`src/rtl/div_pkg.sv`:
```
// Shared types for the restoring divider family.
package div_pkg;

  localparam int DIV_MIN_WIDTH = 2;

  typedef enum logic [2:0] {
    IDLE,
    PREP,
    DIVIDE,
    FIXUP,
    DONE
  } div_state_t;

endpackage

```
`src/rtl/restoring_div_step.sv`:
```
// One restoring-division iteration: shift {acc, q} left, trial-subtract the divisor, keep or restore.
module restoring_div_step #(
  parameter int WIDTH = 16
) (
  input  logic [WIDTH-1:0] acc_i,
  input  logic [WIDTH-1:0] q_i,
  input  logic [WIDTH-1:0] divisor_i,
  output logic [WIDTH-1:0] acc_o,
  output logic [WIDTH-1:0] q_o
);

  logic [WIDTH:0] acc_sh;
  logic [WIDTH:0] trial;

  // The shifted accumulator needs WIDTH+1 bits, so the borrow (not acc MSB) decides the quotient bit.
  always_comb begin
    acc_sh = {acc_i, q_i[WIDTH-1]};
    trial  = acc_sh - {1'b0, divisor_i};
    if (trial[WIDTH]) begin
      acc_o = acc_sh[WIDTH-1:0];
      q_o   = {q_i[WIDTH-2:0], 1'b0};
    end else begin
      acc_o = trial[WIDTH-1:0];
      q_o   = {q_i[WIDTH-2:0], 1'b1};
    end
  end

endmodule

```
`src/rtl/restoring_div_core.sv`:
```
// Sequential restoring divider, one quotient bit per cycle, signed/unsigned, valid/ready on both sides.
// state  | meaning
// IDLE   | waiting for operands, in_ready high
// PREP   | divide-by-zero check, magnitude conversion, sign bookkeeping
// DIVIDE | WIDTH shift/subtract iterations
// FIXUP  | apply quotient/remainder signs
// DONE   | result held until out_ready
module restoring_div_core
  import div_pkg::*;
#(
  parameter int WIDTH     = 16,
  parameter bit SIGNED_EN = 1'b1
) (
  input  logic             clk,
  input  logic             rst,
  input  logic             in_valid,
  output logic             in_ready,
  input  logic             signed_op,
  input  logic [WIDTH-1:0] dividend,
  input  logic [WIDTH-1:0] divisor,
  output logic             out_valid,
  input  logic             out_ready,
  output logic [WIDTH-1:0] quotient,
  output logic [WIDTH-1:0] remainder,
  output logic             div_by_zero,
  output logic             overflow,
  output logic             busy
);

  localparam int CW = $clog2(WIDTH);
  localparam logic [WIDTH-1:0] MOST_NEG = {1'b1, {(WIDTH-1){1'b0}}};

  div_state_t       state_q, state_d;
  logic [WIDTH-1:0] acc_q, acc_d;
  logic [WIDTH-1:0] q_q, q_d;
  logic [WIDTH-1:0] dvs_q, dvs_d;
  logic [CW-1:0]    cnt_q, cnt_d;
  logic             signed_q, signed_d;
  logic             q_neg_q, q_neg_d;
  logic             r_neg_q, r_neg_d;
  logic             dbz_q, dbz_d;
  logic             ovf_q, ovf_d;
  logic [WIDTH-1:0] step_acc, step_q;

  function automatic logic [WIDTH-1:0] abs_val(input logic [WIDTH-1:0] x);
    return x[WIDTH-1] ? (~x + 1'b1) : x;
  endfunction

  restoring_div_step #(.WIDTH(WIDTH)) u_step (
    .acc_i     (acc_q),
    .q_i       (q_q),
    .divisor_i (dvs_q),
    .acc_o     (step_acc),
    .q_o       (step_q)
  );

  always_ff @(posedge clk or posedge rst) begin
    if (rst) begin
      state_q  <= IDLE;
      acc_q    <= '0;
      q_q      <= '0;
      dvs_q    <= '0;
      cnt_q    <= '0;
      signed_q <= 1'b0;
      q_neg_q  <= 1'b0;
      r_neg_q  <= 1'b0;
      dbz_q    <= 1'b0;
      ovf_q    <= 1'b0;
    end else begin
      state_q  <= state_d;
      acc_q    <= acc_d;
      q_q      <= q_d;
      dvs_q    <= dvs_d;
      cnt_q    <= cnt_d;
      signed_q <= signed_d;
      q_neg_q  <= q_neg_d;
      r_neg_q  <= r_neg_d;
      dbz_q    <= dbz_d;
      ovf_q    <= ovf_d;
    end
  end

  always_comb begin
    state_d  = state_q;
    acc_d    = acc_q;
    q_d      = q_q;
    dvs_d    = dvs_q;
    cnt_d    = cnt_q;
    signed_d = signed_q;
    q_neg_d  = q_neg_q;
    r_neg_d  = r_neg_q;
    dbz_d    = dbz_q;
    ovf_d    = ovf_q;
    unique case (state_q)
      IDLE: begin
        if (in_valid) begin
          q_d      = dividend;
          dvs_d    = divisor;
          acc_d    = '0;
          signed_d = SIGNED_EN & signed_op;
          q_neg_d  = 1'b0;
          r_neg_d  = 1'b0;
          dbz_d    = 1'b0;
          ovf_d    = 1'b0;
          state_d  = PREP;
        end
      end
      PREP: begin
        // Zero check runs on the latched divisor so the accept path stays a plain register load.
        if (dvs_q == '0) begin
          q_d     = '1;
          acc_d   = q_q;
          dbz_d   = 1'b1;
          state_d = DONE;
        end else begin
          if (signed_q) begin
            q_neg_d = q_q[WIDTH-1] ^ dvs_q[WIDTH-1];
            r_neg_d = q_q[WIDTH-1];
            q_d     = abs_val(q_q);
            dvs_d   = abs_val(dvs_q);
            ovf_d   = (q_q == MOST_NEG) && (dvs_q == '1);
          end
          acc_d   = '0;
          cnt_d   = '0;
          state_d = DIVIDE;
        end
      end
      DIVIDE: begin
        acc_d = step_acc;
        q_d   = step_q;
        cnt_d = cnt_q + 1'b1;
        if (cnt_q == CW'(WIDTH - 1)) state_d = FIXUP;
      end
      FIXUP: begin
        if (q_neg_q) q_d = ~q_q + 1'b1;
        if (r_neg_q) acc_d = ~acc_q + 1'b1;
        state_d = DONE;
      end
      DONE: begin
        if (out_ready) state_d = IDLE;
      end
      default: state_d = IDLE;
    endcase
  end

  assign in_ready    = (state_q == IDLE) && !rst;
  assign busy        = (state_q != IDLE);
  assign out_valid   = (state_q == DONE);
  assign quotient    = q_q;
  assign remainder   = acc_q;
  assign div_by_zero = dbz_q;
  assign overflow    = ovf_q;

endmodule

```
`config.mk`:
```
export PLATFORM = ihp-sg13g2
export DESIGN_NAME = restoring_div_core
export DESIGN_NICKNAME = d
export VERILOG_FILES = /design/src/rtl/div_pkg.sv /design/src/rtl/restoring_div_step.sv /design/src/rtl/restoring_div_core.sv
export SDC_FILE = /design/constraint.sdc
export NUM_CORES = 1
export LEC_CHECK = 0
export ABC_AREA = 1
export BUFFER_PORTS_ARGS = -buffer_cell sg13g2_buf_2
export CORE_MARGIN = 22
export CORE_UTILIZATION = 45
export CTS_BUF_LIST = sg13g2_buf_8
export CTS_CLUSTER_SIZE = 8
export DETAILED_ROUTE_END_ITERATION = 7
export PLACE_DENSITY = 0.73
export SLEW_MARGIN = 20
export SYNTH_ARGS = -nofsm -noshare
export SYNTH_HDL_FRONTEND = slang
export SYNTH_SLANG_ARGS = --single-unit
```
`constraint.sdc`:
```
create_clock -name clk -period 4.4 [get_ports clk]
set_input_delay 0.88 -clock clk [delete_from_list [all_inputs] [get_ports clk]]
set_output_delay 0.88 -clock clk [all_outputs]
set_load 0.01 [all_outputs]
```
Word level (Yosys, flattened, before mapping). Cells that the tools add are included.

Input port bits: 37. Register bits: 60. Logic and storage cells: 93.

Bitwise operators: 4. Mux-type cells: 36. $add $sub $neg: 5. Reduce and logical (&&, ||, !) cells: 18. Equal/unequal tests: 18.

Operators with widths (count): 16-bit 2-to-1 mux (13); 16-bit one-hot mux with 4 select lines (2); 16-bit by 1-bit adder with 16-bit output, second input constant (3); 16-bit inverter (3); 16-bit equality test, second input constant (2); 16-bit one-hot mux with 2 select lines (1); 17-bit by 16-bit subtractor with 17-bit output (1); 16-bit logical NOT (1); 2-bit != test, second input constant (8); 3-bit one-hot mux with 5 select lines (1); 3-bit 2-to-1 mux (4); 5-bit AND reduction (2); 1-bit 2-to-1 mux (9); 3-bit AND reduction (3); 1-bit one-hot mux with 2 select lines (4); 4-bit one-hot mux with 2 select lines (1); 4-bit AND reduction (2); 3-bit by 2-bit equality test with 1-bit output, second input constant (2); 3-bit != test, second input constant (2); 4-bit by 1-bit adder with 4-bit output, second input constant (1); 4-bit equality test, second input constant (1); 4-bit 2-to-1 mux (1); 2-bit AND reduction (2); 2-bit nonzero test (2); other kinds (9) (10).

Longest topological paths before layout. Gate-level depths: netlist (run 1).

Word-level depth: 6. Depth in mapped cells: 31. Depth with buffers taken out: 31.

By module. From an unflattened synthesis (run 1), not the netlist that was laid out.

Cell total of the unflattened synthesis: 698. Area, all modules: 8466.3 µm².

Modules (own cells, without submodules): restoring_div_core (times used 1, area an instance 6859.0 µm², cells an instance 513); restoring_div_step (times used 1, area an instance 1607.4 µm², cells an instance 185).

Least setup slack after synthesis (run 1). No wires, ideal clock.

Kind: register to register. Start: register dvs_q[0]. End: register q_q[10], in the netlist quotient[10]. Arrival: 2072 ps. Setup slack: 2200 ps. Period minus slack after synthesis: 2200 ps. Setup time: 127 ps. Stages on the path, launching flop included: 32. Required time: 4273 ps. Path buffers: 1. Cells stage by stage: dfrbpq_1 nor2_2 nand2_2 nor2_2 inv_2 nor2_2 inv_2 nor2_2 inv_1 nor2_2 inv_2 nor2_2 inv_2 nor2_2 inv_1 nor2_2 inv_2 nor2_2 inv_2 nor2_2 inv_2 nor2_2 inv_2 nor2_2 inv_1 nor2_2 nand2_2 a221oi_1 nand2_2 nor2_2 buf_8 a22oi_1.

Longest elaborated chain between the ends: 3.

RTL lines: from (decl) (RTL line restoring_div_core.sv:36) `logic [WIDTH-1:0] dvs_q, dvs_d;`; from (signal assigned) (RTL line restoring_div_core.sv:73) `dvs_q <= dvs_d;`; 16-bit logical NOT (*) (RTL line restoring_div_core.sv:110) `if (dvs_q == '0) begin`; 3-bit != test (no source line) or 16-bit 2-to-1 mux (tied branches); 5-bit AND reduction (no source line) or 16-bit one-hot mux with 4 select lines (tied branches); to (signal assigned) (RTL line restoring_div_core.sv:72) `q_q <= q_d;`; to (decl) (RTL line restoring_div_core.sv:35) `logic [WIDTH-1:0] q_q, q_d;`.

Mark *: on every way between the ends. The rest lies on a longest branch, timed or not. A chain may end at the register's enable or synchronous reset.

Worst setup path in the final report (run 1).
Start: register acc_q[0], in the netlist remainder[0]. End: register acc_q[8], in the netlist remainder[8].

Longest elaborated chain between the ends: 4.

RTL lines: from (decl) (RTL line restoring_div_core.sv:34) `logic [WIDTH-1:0] acc_q, acc_d;`; from (signal assigned) (RTL line restoring_div_core.sv:60) `acc_q <= '0;`; from (signal assigned) (RTL line restoring_div_core.sv:71) `acc_q <= acc_d;`; 16-bit inverter (RTL line restoring_div_core.sv:136) `if (r_neg_q) acc_d = ~acc_q + 1'b1;`; 16-bit by 1-bit adder with 16-bit output (RTL line restoring_div_core.sv:136); 16-bit 2-to-1 mux (RTL line restoring_div_core.sv:136); 16-bit one-hot mux with 4 select lines (*) (RTL line restoring_div_core.sv:94) `unique case (state_q)`.

Mark *: on every way between the ends. The rest lies on a longest branch, timed or not. The select of a mux whose other input is x is not followed.

==> reports/results.md, run 1 <==
| Group | Item | Value |
|---|---|---|
| setup path | Crit path top cell by count | sg13g2_nand2_1 |
| global routing | Initial antenna violation count | 0 |
| cts | CTS Root Cell | sg13g2_buf_8 |
| synth | Proportion of netlist area held by the largest area contributor | 36.6% |
| die | Die Area | 31500 µm² |
| setup path | Type of destination of the critical path | register |
| hold path | Number of cells on the worst hold path | 2 |
| die | Number of top-level pins | 74 |
| detailed routing | DRT Wirelength | 18100 µm |
| hold path | Min-Delay Startpoint | div_by_zero |
| placement | # placed instances | 731 |
| sta | Hold violation count in the final report | 0 |
| detailed routing | Post-detailed-route wirelength per cell | 24.0 µm |
| detailed routing | Post-route DRC violation count | 0 |
| hold path | Hold Path End | div_by_zero |
| detailed routing | Routed via count | 4670 |
| sta | Number of max-fanout violations in the final report | 1 |
| setup path | CP Data Required Time | 4.49 ns |
| sta | Final setup viols | 0 |
| status | Violated checks | max-fanout violations |
| global routing | Total routing usage reported by global routing | 7.90% |
| sta | Pin slew with the least headroom to its limit | 0.367 ns |
| synth | Synth Instances | 653 |
| die | Initial core utilization | 45.5% |
| sta | Final number of max-transition violations | 0 |
| synth | Synth Warn # | 1 |
| cts | Number of hold buffers added after cts | 0 |
| sta | Period utilization | 62.8% |
| cts | Number of gates given a new drive strength after cts | 0 |
| detailed routing | Iteration-0 DRC count of the detailed router | 290 |
| status | Run status | complete, but fails checks |
| die | Well Taps | 0 |
| die | Die Width | 178 µm |
| layout | Layout Utilization | 51.6% |
| sta | Setup repair after global routing missed its margin | no |
| synth | Top_reg_cell synth | sg13g2_dfrbpq_1 |
| sta | Crit path time final | 2.76 ns |
| synth | Nets in the synthesized netlist | 690 |
| setup path | Register-to-Register Path Depth | 26 |
| layout | Relative area change from synthesis to final layout | 13.4% |
| cts | Insertion delay of the later-clocked pin in the worst-skew pair | 0.23 ns |
| synth | Largest cells by area after synthesis | sg13g2_dfrbpq_1, sg13g2_nand2_1, sg13g2_nor2_1 |
| sta | Setup clock skew after layout | 0.00806 ns |
| hold path | Tightest Hold Check Type | register to register |
| cts | Depth of the CTS H-tree | 4 |
| setup path | Critical path startpoint category | register |
| setup path | Critical Path Fanout Max | 8 |
| placement | # port buffers | 73 |
| synth | Most numerous cell in the Yosys netlist | sg13g2_nand2_1 |
| layout | Ant. Diodes | 0 |
| cts | Clock slew at the register clock pins of the worst setup and hold paths | 0.03 ns |
| cts | Clock tree from TritonCTS | built |
| synth | Sequential fraction of the synthesis area | 36.6% |
| layout | Layout net count | 787 |
| global routing | Global-route congestion overflow total | 0 |
| layout | Non-filler cells, final | 752 |
| detailed routing | Remaining antenna violation count after routing | 0 |
| cts | Clock sinks | 60 |
| synth | Top cells by count, synth | sg13g2_nand2_1, sg13g2_inv_1, sg13g2_nor2_1 |
| sta | Max transition margin | 85.4% |
| synth | Average footprint of a synthesized cell | 12.3 µm² |
| synth | Netlist cell types | 28 |
| synth | Area leader, netlist | sg13g2_dfrbpq_1 |
| die | Num rows | 35 |
| setup path | Crit Reg-Reg Endpoint | remainder[8] |
| synth | Yosys reg bits | 60 |
| global routing | Largest net degree at the start of global routing | 17 |
| die | Die boundary height | 178 µm |
| cts | Number of buffers added for setup after CTS | 0 |
| setup path | Classification of the worst setup path | register to register |
| sta | Max Freq | 362 MHz |
| detailed routing | DR pass1 iterations | 5 |
| cts | Max Buffers Root-to-Sink | 2 |
| detailed routing | Vias/cell | 6.21 |
| placement | Half-perimeter wire length of the detailed placement result | 14800 µm |
| placement | Weighted congestion reported at the end of routability-driven placement | 0.529 |
| flow run | Max-cap violations | 0 |
| global routing | Global-route wire length before repair | 28800 µm |
| layout | Ratio of cells with drive above 1 in the final layout | 16.2% |
| global routing | Vias in the first global route | 4722 |
| setup path | Startpoint of the worst register-to-register path | remainder[0] |
| sta | Sum Neg Setup Slack | 0 ns |
| synth | Combined area of all synthesized cells | 8030 µm² |
| setup path | Largest incremental delay on the critical path | 0.27 ns |
| die | Core box area | 17700 µm² |
| cts | Inserted Clock Buffers | 17 |
| setup path | Worst R2R Setup Slack | 1.64 ns |
| setup path | Crit path arrival time | 2.85 ns |
| setup path | Cell type of the slowest stage on the worst timing path | sg13g2_dfrbpq_1 |
[state kept, by name, summed over array words and instances (netlist names)]
register and count:
dvs_q 16, quotient 16, r_neg_q 1, remainder 16, q_neg_q 1, signed_q 1, state_q 3, div_by_zero 1
cnt_q 4, overflow 1
[worst max-delay path: cells and delay by family, from the launching register on]
kind                   cells  cell delay (ns)
AO/OA/AOI/OAI              2             0.23
buffers and inverters      2             0.32
flip-flops                 1             0.27
AND/OR/NAND/NOR           22             1.80
[placed cells by master, fill, tap and decap left out, types with 15 or more instances in the layout]
master / Yosys / final
sg13g2_nand2_1: 117 / 117
sg13g2_inv_1: 101 / 105
sg13g2_nor2_1: 76 / 76
sg13g2_buf_2: 2 / 73
sg13g2_dfrbpq_1: 60 / 60
sg13g2_nand3_1: 46 / 46
sg13g2_a22oi_1: 46 / 46
sg13g2_buf_1: 24 / 35
sg13g2_a21oi_1: 34 / 34
sg13g2_a221oi_1: 31 / 31
sg13g2_nor2_2: 20 / 20
sg13g2_buf_8: 1 / 17
sg13g2_o21ai_1: 15 / 15
sg13g2_xnor2_1: 15 / 15
[metrics by stage]
| stage | worst slack (ns) | area [µm²] | hold WS [ns] |
|---|---|---|---|
| floorplan | 2.20 | 8030 | 0.278 |
| global placement | 1.85 | 8690 | 0.286 |
| detailed placement | 1.70 | 8690 | 0.286 |
| CTS | 1.69 | 9110 | 0.294 |
| global route | 1.27 | 9110 | 0.318 |
| finish | 1.64 | 9110 | 0.290 |
[cells by family after synthesis]
group | count (synthesis) | synth area share (%)
muxes | 1 | 0.226
buffers and inverters | 139 | 10.8
AOI/OAI and AO/OA | 131 | 18.2
xor gates and xnor gates | 18 | 3.25
DFF | 60 | 36.6
and+or+nand+nor | 304 | 30.9
[worst max path at each step]
stage	slack, ns	start	cells past startpoint	endpoint
global placement	1.85	remainder[0]	26	remainder[8]
CTS	1.69	remainder[0]	26	remainder[8]
detailed placement	1.70	remainder[0]	26	remainder[8]
floorplan	2.20	dvs_q[0]	31	quotient[10]
finish	1.64	remainder[0]	26	remainder[8]
global route	1.27	remainder[0]	26	remainder[12]
[cell type report]
cell class                      count  area (µm²)
Fill cell                        1057        8550
Multi-Input combinational cell    454        4220
Sequential cell                    60        2940
Timing Repair Buffer              108         916
Inverter                          109         608
Clock buffer                       17         401
Clock inverter                      4        21.8
[metal layers]
layer   track usage [%]  share of wire (%)  wire length, µm  vias up
Metal5                0              0.094               17        -
Metal4            0.233                3.2              579        4
Metal3             13.1                 46             8340      139
Metal2             19.0                 51             9150     2117
Metal1                -                  -                -     2410
Power of run 1 is left out: the tool's default activity adds up to more than one toggle a clock period on the data nets, which glitch-free logic cannot reach.
==> run 2: changes to the inputs <==
--- a/config.mk
+++ b/config.mk
@@ -12,7 +12,7 @@
 export CTS_BUF_LIST = sg13g2_buf_8
 export CTS_CLUSTER_SIZE = 8
 export DETAILED_ROUTE_END_ITERATION = 7
-export PLACE_DENSITY = 0.73
+export PLACE_DENSITY = 0.75
 export SLEW_MARGIN = 20
 export SYNTH_ARGS = -nofsm -noshare
 export SYNTH_HDL_FRONTEND = slang
==> constraint.sdc (replaced) <==
create_clock -name clk -period 2.4 [get_ports clk]
set_input_delay 0.48 -clock clk [delete_from_list [all_inputs] [get_ports clk]]
set_output_delay 0.48 -clock clk [all_outputs]
set_load 0.01 [all_outputs]
==> reports/results.md, run 2 (synthesis gave the netlist of run 1 again) <==
| Group | Item | Value |
|---|---|---|
| setup path | Register-to-Register Path Depth | 28 |
| cts | Insertion delay of the later-clocked pin in the worst-skew pair | 0.22 ns |
| cts | Max Buffers Root-to-Sink | 2 |
| cts | Depth of the CTS H-tree | 4 |
| setup path | CP Launch Point | remainder[1] |
| sta | Max transition margin | 84.7% |
| detailed routing | Post-detailed-route wirelength per cell | 25.3 µm |
| detailed routing | Remaining antenna violation count after routing | 0 |
| detailed routing | Routed via count | 5755 |
| placement | Weighted congestion reported at the end of routability-driven placement | 0.530 |
| sta | Hold violation count in the final report | 0 |
| sta | Setup repair after global routing missed its margin | yes |
| setup path | Destination of the critical timing path | remainder[2] |
| cts | CTS Root Cell | sg13g2_buf_8 |
| sta | Final setup viols | 19 |
| sta | Worst-case setup margin in the final layout | -0.215 ns |
| die | Die Area | 31500 µm² |
| die | Core box area | 17700 µm² |
| sta | Crit path time final | 2.61 ns |
| setup path | Startpoint of the worst register-to-register path | remainder[1] |
| setup path | Crit path top cell by count | sg13g2_buf_1 |
| setup path | Largest incremental delay on the critical path | 0.22 ns |
| status | Run status | complete, but fails checks |
| sta | Pin slew with the least headroom to its limit | 0.383 ns |
| setup path | Classification of the worst setup path | register to register |
| setup path | Worst R2R Setup Slack | -0.21 ns |
| setup path | CP Data Required Time | 2.49 ns |
| sta | Max Freq | 382 MHz |
| die | Number of top-level pins | 74 |
| sta | Number of max-fanout violations in the final report | 1 |
| sta | Final number of max-transition violations | 0 |
| setup path | Type of destination of the critical path | register |
| layout | Layout Utilization | 60.5% |
| status | Violated checks | max-fanout violations, negative setup slack |
| setup path | Critical path startpoint category | register |
| detailed routing | Post-route DRC violation count | 0 |
| global routing | Initial antenna violation count | 0 |
| detailed routing | Vias/cell | 6.22 |
| die | Initial core utilization | 45.5% |
| setup path | Cell type of the slowest stage on the worst timing path | sg13g2_dfrbpq_2 |
| setup path | Crit path arrival time | 2.71 ns |
| die | Well Taps | 0 |
| cts | Clock sinks | 60 |
| detailed routing | Metal3 layer wire length in the routed design | 9700 µm |
| cts | Inserted Clock Buffers | 17 |
| sta | Setup clock skew after layout | 0.0103 ns |
| detailed routing | DRT Wirelength | 23400 µm |
| cts | Number of hold buffers added after cts | 0 |
| global routing | Vias in the first global route | 4868 |
| layout | Ant. Diodes | 0 |
| flow run | Max-cap violations | 0 |
| placement | # port buffers | 73 |
| layout | Layout net count | 960 |
| setup path | Crit Reg-Reg Endpoint | remainder[2] |
| hold path | Min-Delay Startpoint | div_by_zero |
| detailed routing | Metal2 Routed Length | 10900 µm |
| global routing | Global-route congestion overflow total | 0 |
| setup path | Critical Path Fanout Max | 4 |
| placement | Setup slack after placement | -0.0868 ns |
| detailed routing | Metal4 layer wire length in the routed design | 2690 µm |
| layout | Most common cell after layout, fill and taps aside | sg13g2_buf_1 |
| cts | Clock tree from TritonCTS | built |
| layout | Most frequent cells in the layout | sg13g2_buf_1, sg13g2_inv_1, sg13g2_nand2_1 |
| global routing | Global-route wire length before repair | 30300 µm |
| global routing | Total routing usage reported by global routing | 8.41% |
| sta | Sum Neg Setup Slack | -1.52 ns |
| die | Die boundary height | 178 µm |
| layout | Relative area change from synthesis to final layout | 33.1% |
| hold path | Tightest Hold Check Type | register to register |
| placement | Half-perimeter wire length of the detailed placement result | 15700 µm |
| global routing | Largest net degree at the start of global routing | 17 |
| sta | Period utilization | 109% |
| die | Num rows | 35 |
| die | Die Width | 178 µm |
| cts | Clock slew at the register clock pins of the worst setup and hold paths | 0.03 ns |
| layout | Ratio of cells with drive above 1 in the final layout | 20.3% |
| detailed routing | DR pass1 iterations | 5 |
| detailed routing | Iteration-0 DRC count of the detailed router | 515 |
[run 2: worst min path at each step]
stage	cells after the start	slack [ns]	endpoint
3_5_place_dp	2	0.29	div_by_zero
5_1_grt	2	0.32	div_by_zero
4_1_cts	2	0.30	div_by_zero
3_3_place_gp	2	0.29	div_by_zero
6_report	2	0.30	div_by_zero
2_1_floorplan	1	0.28	cnt_q[0]
[run 2: layout make-up]
cell class	instances	area, µm²
clock inverters	4	21.8
inverters	109	628
clock buffers	17	401
multi-input cells	454	4350
fillers	974	6970
flip-flops and latches	60	2950
repair buffers	281	2340
[run 2: stage by stage]
stage	cell area (µm²)	hold slack, ns	instances
after CTS	9380	0.301	780
after global routing	10700	0.321	925
final	10700	0.296	925
after floorplan	8030	0.278	653
after detailed placement	8920	0.293	758
after global placement	8920	0.289	758
[run 2: metal layers]
| metal | global-route usage [%] | up-vias | share of wire, % |
|---|---|---|---|
| Metal5 | 0 | - | 0.34 |
| Metal3 | 13.9 | 367 | 41 |
| Metal1 | - | 2775 | - |
| Metal2 | 20.4 | 2592 | 47 |
| Metal4 | 0.102 | 21 | 11 |
[run 2: timing repair]
action / in CTS / in global routing
setup buffers: 1 / 149
resized for setup: 7 / 60
endpoints found under the setup margin: 12 / 34
pin swaps: 2 / 29
gates cloned: 0 / 0
[run 2: worst max-delay path, delay by kind of cell (launching register included)]
kind,cells,cell delay (ns)
AND/OR/NAND/NOR,2,0.11
AO/OA/AOI/OAI,1,0.09
XOR/XNOR,2,0.21
flip-flops,1,0.22
buffers and inverters,23,1.85
Power of run 2 is left out for the same reason.
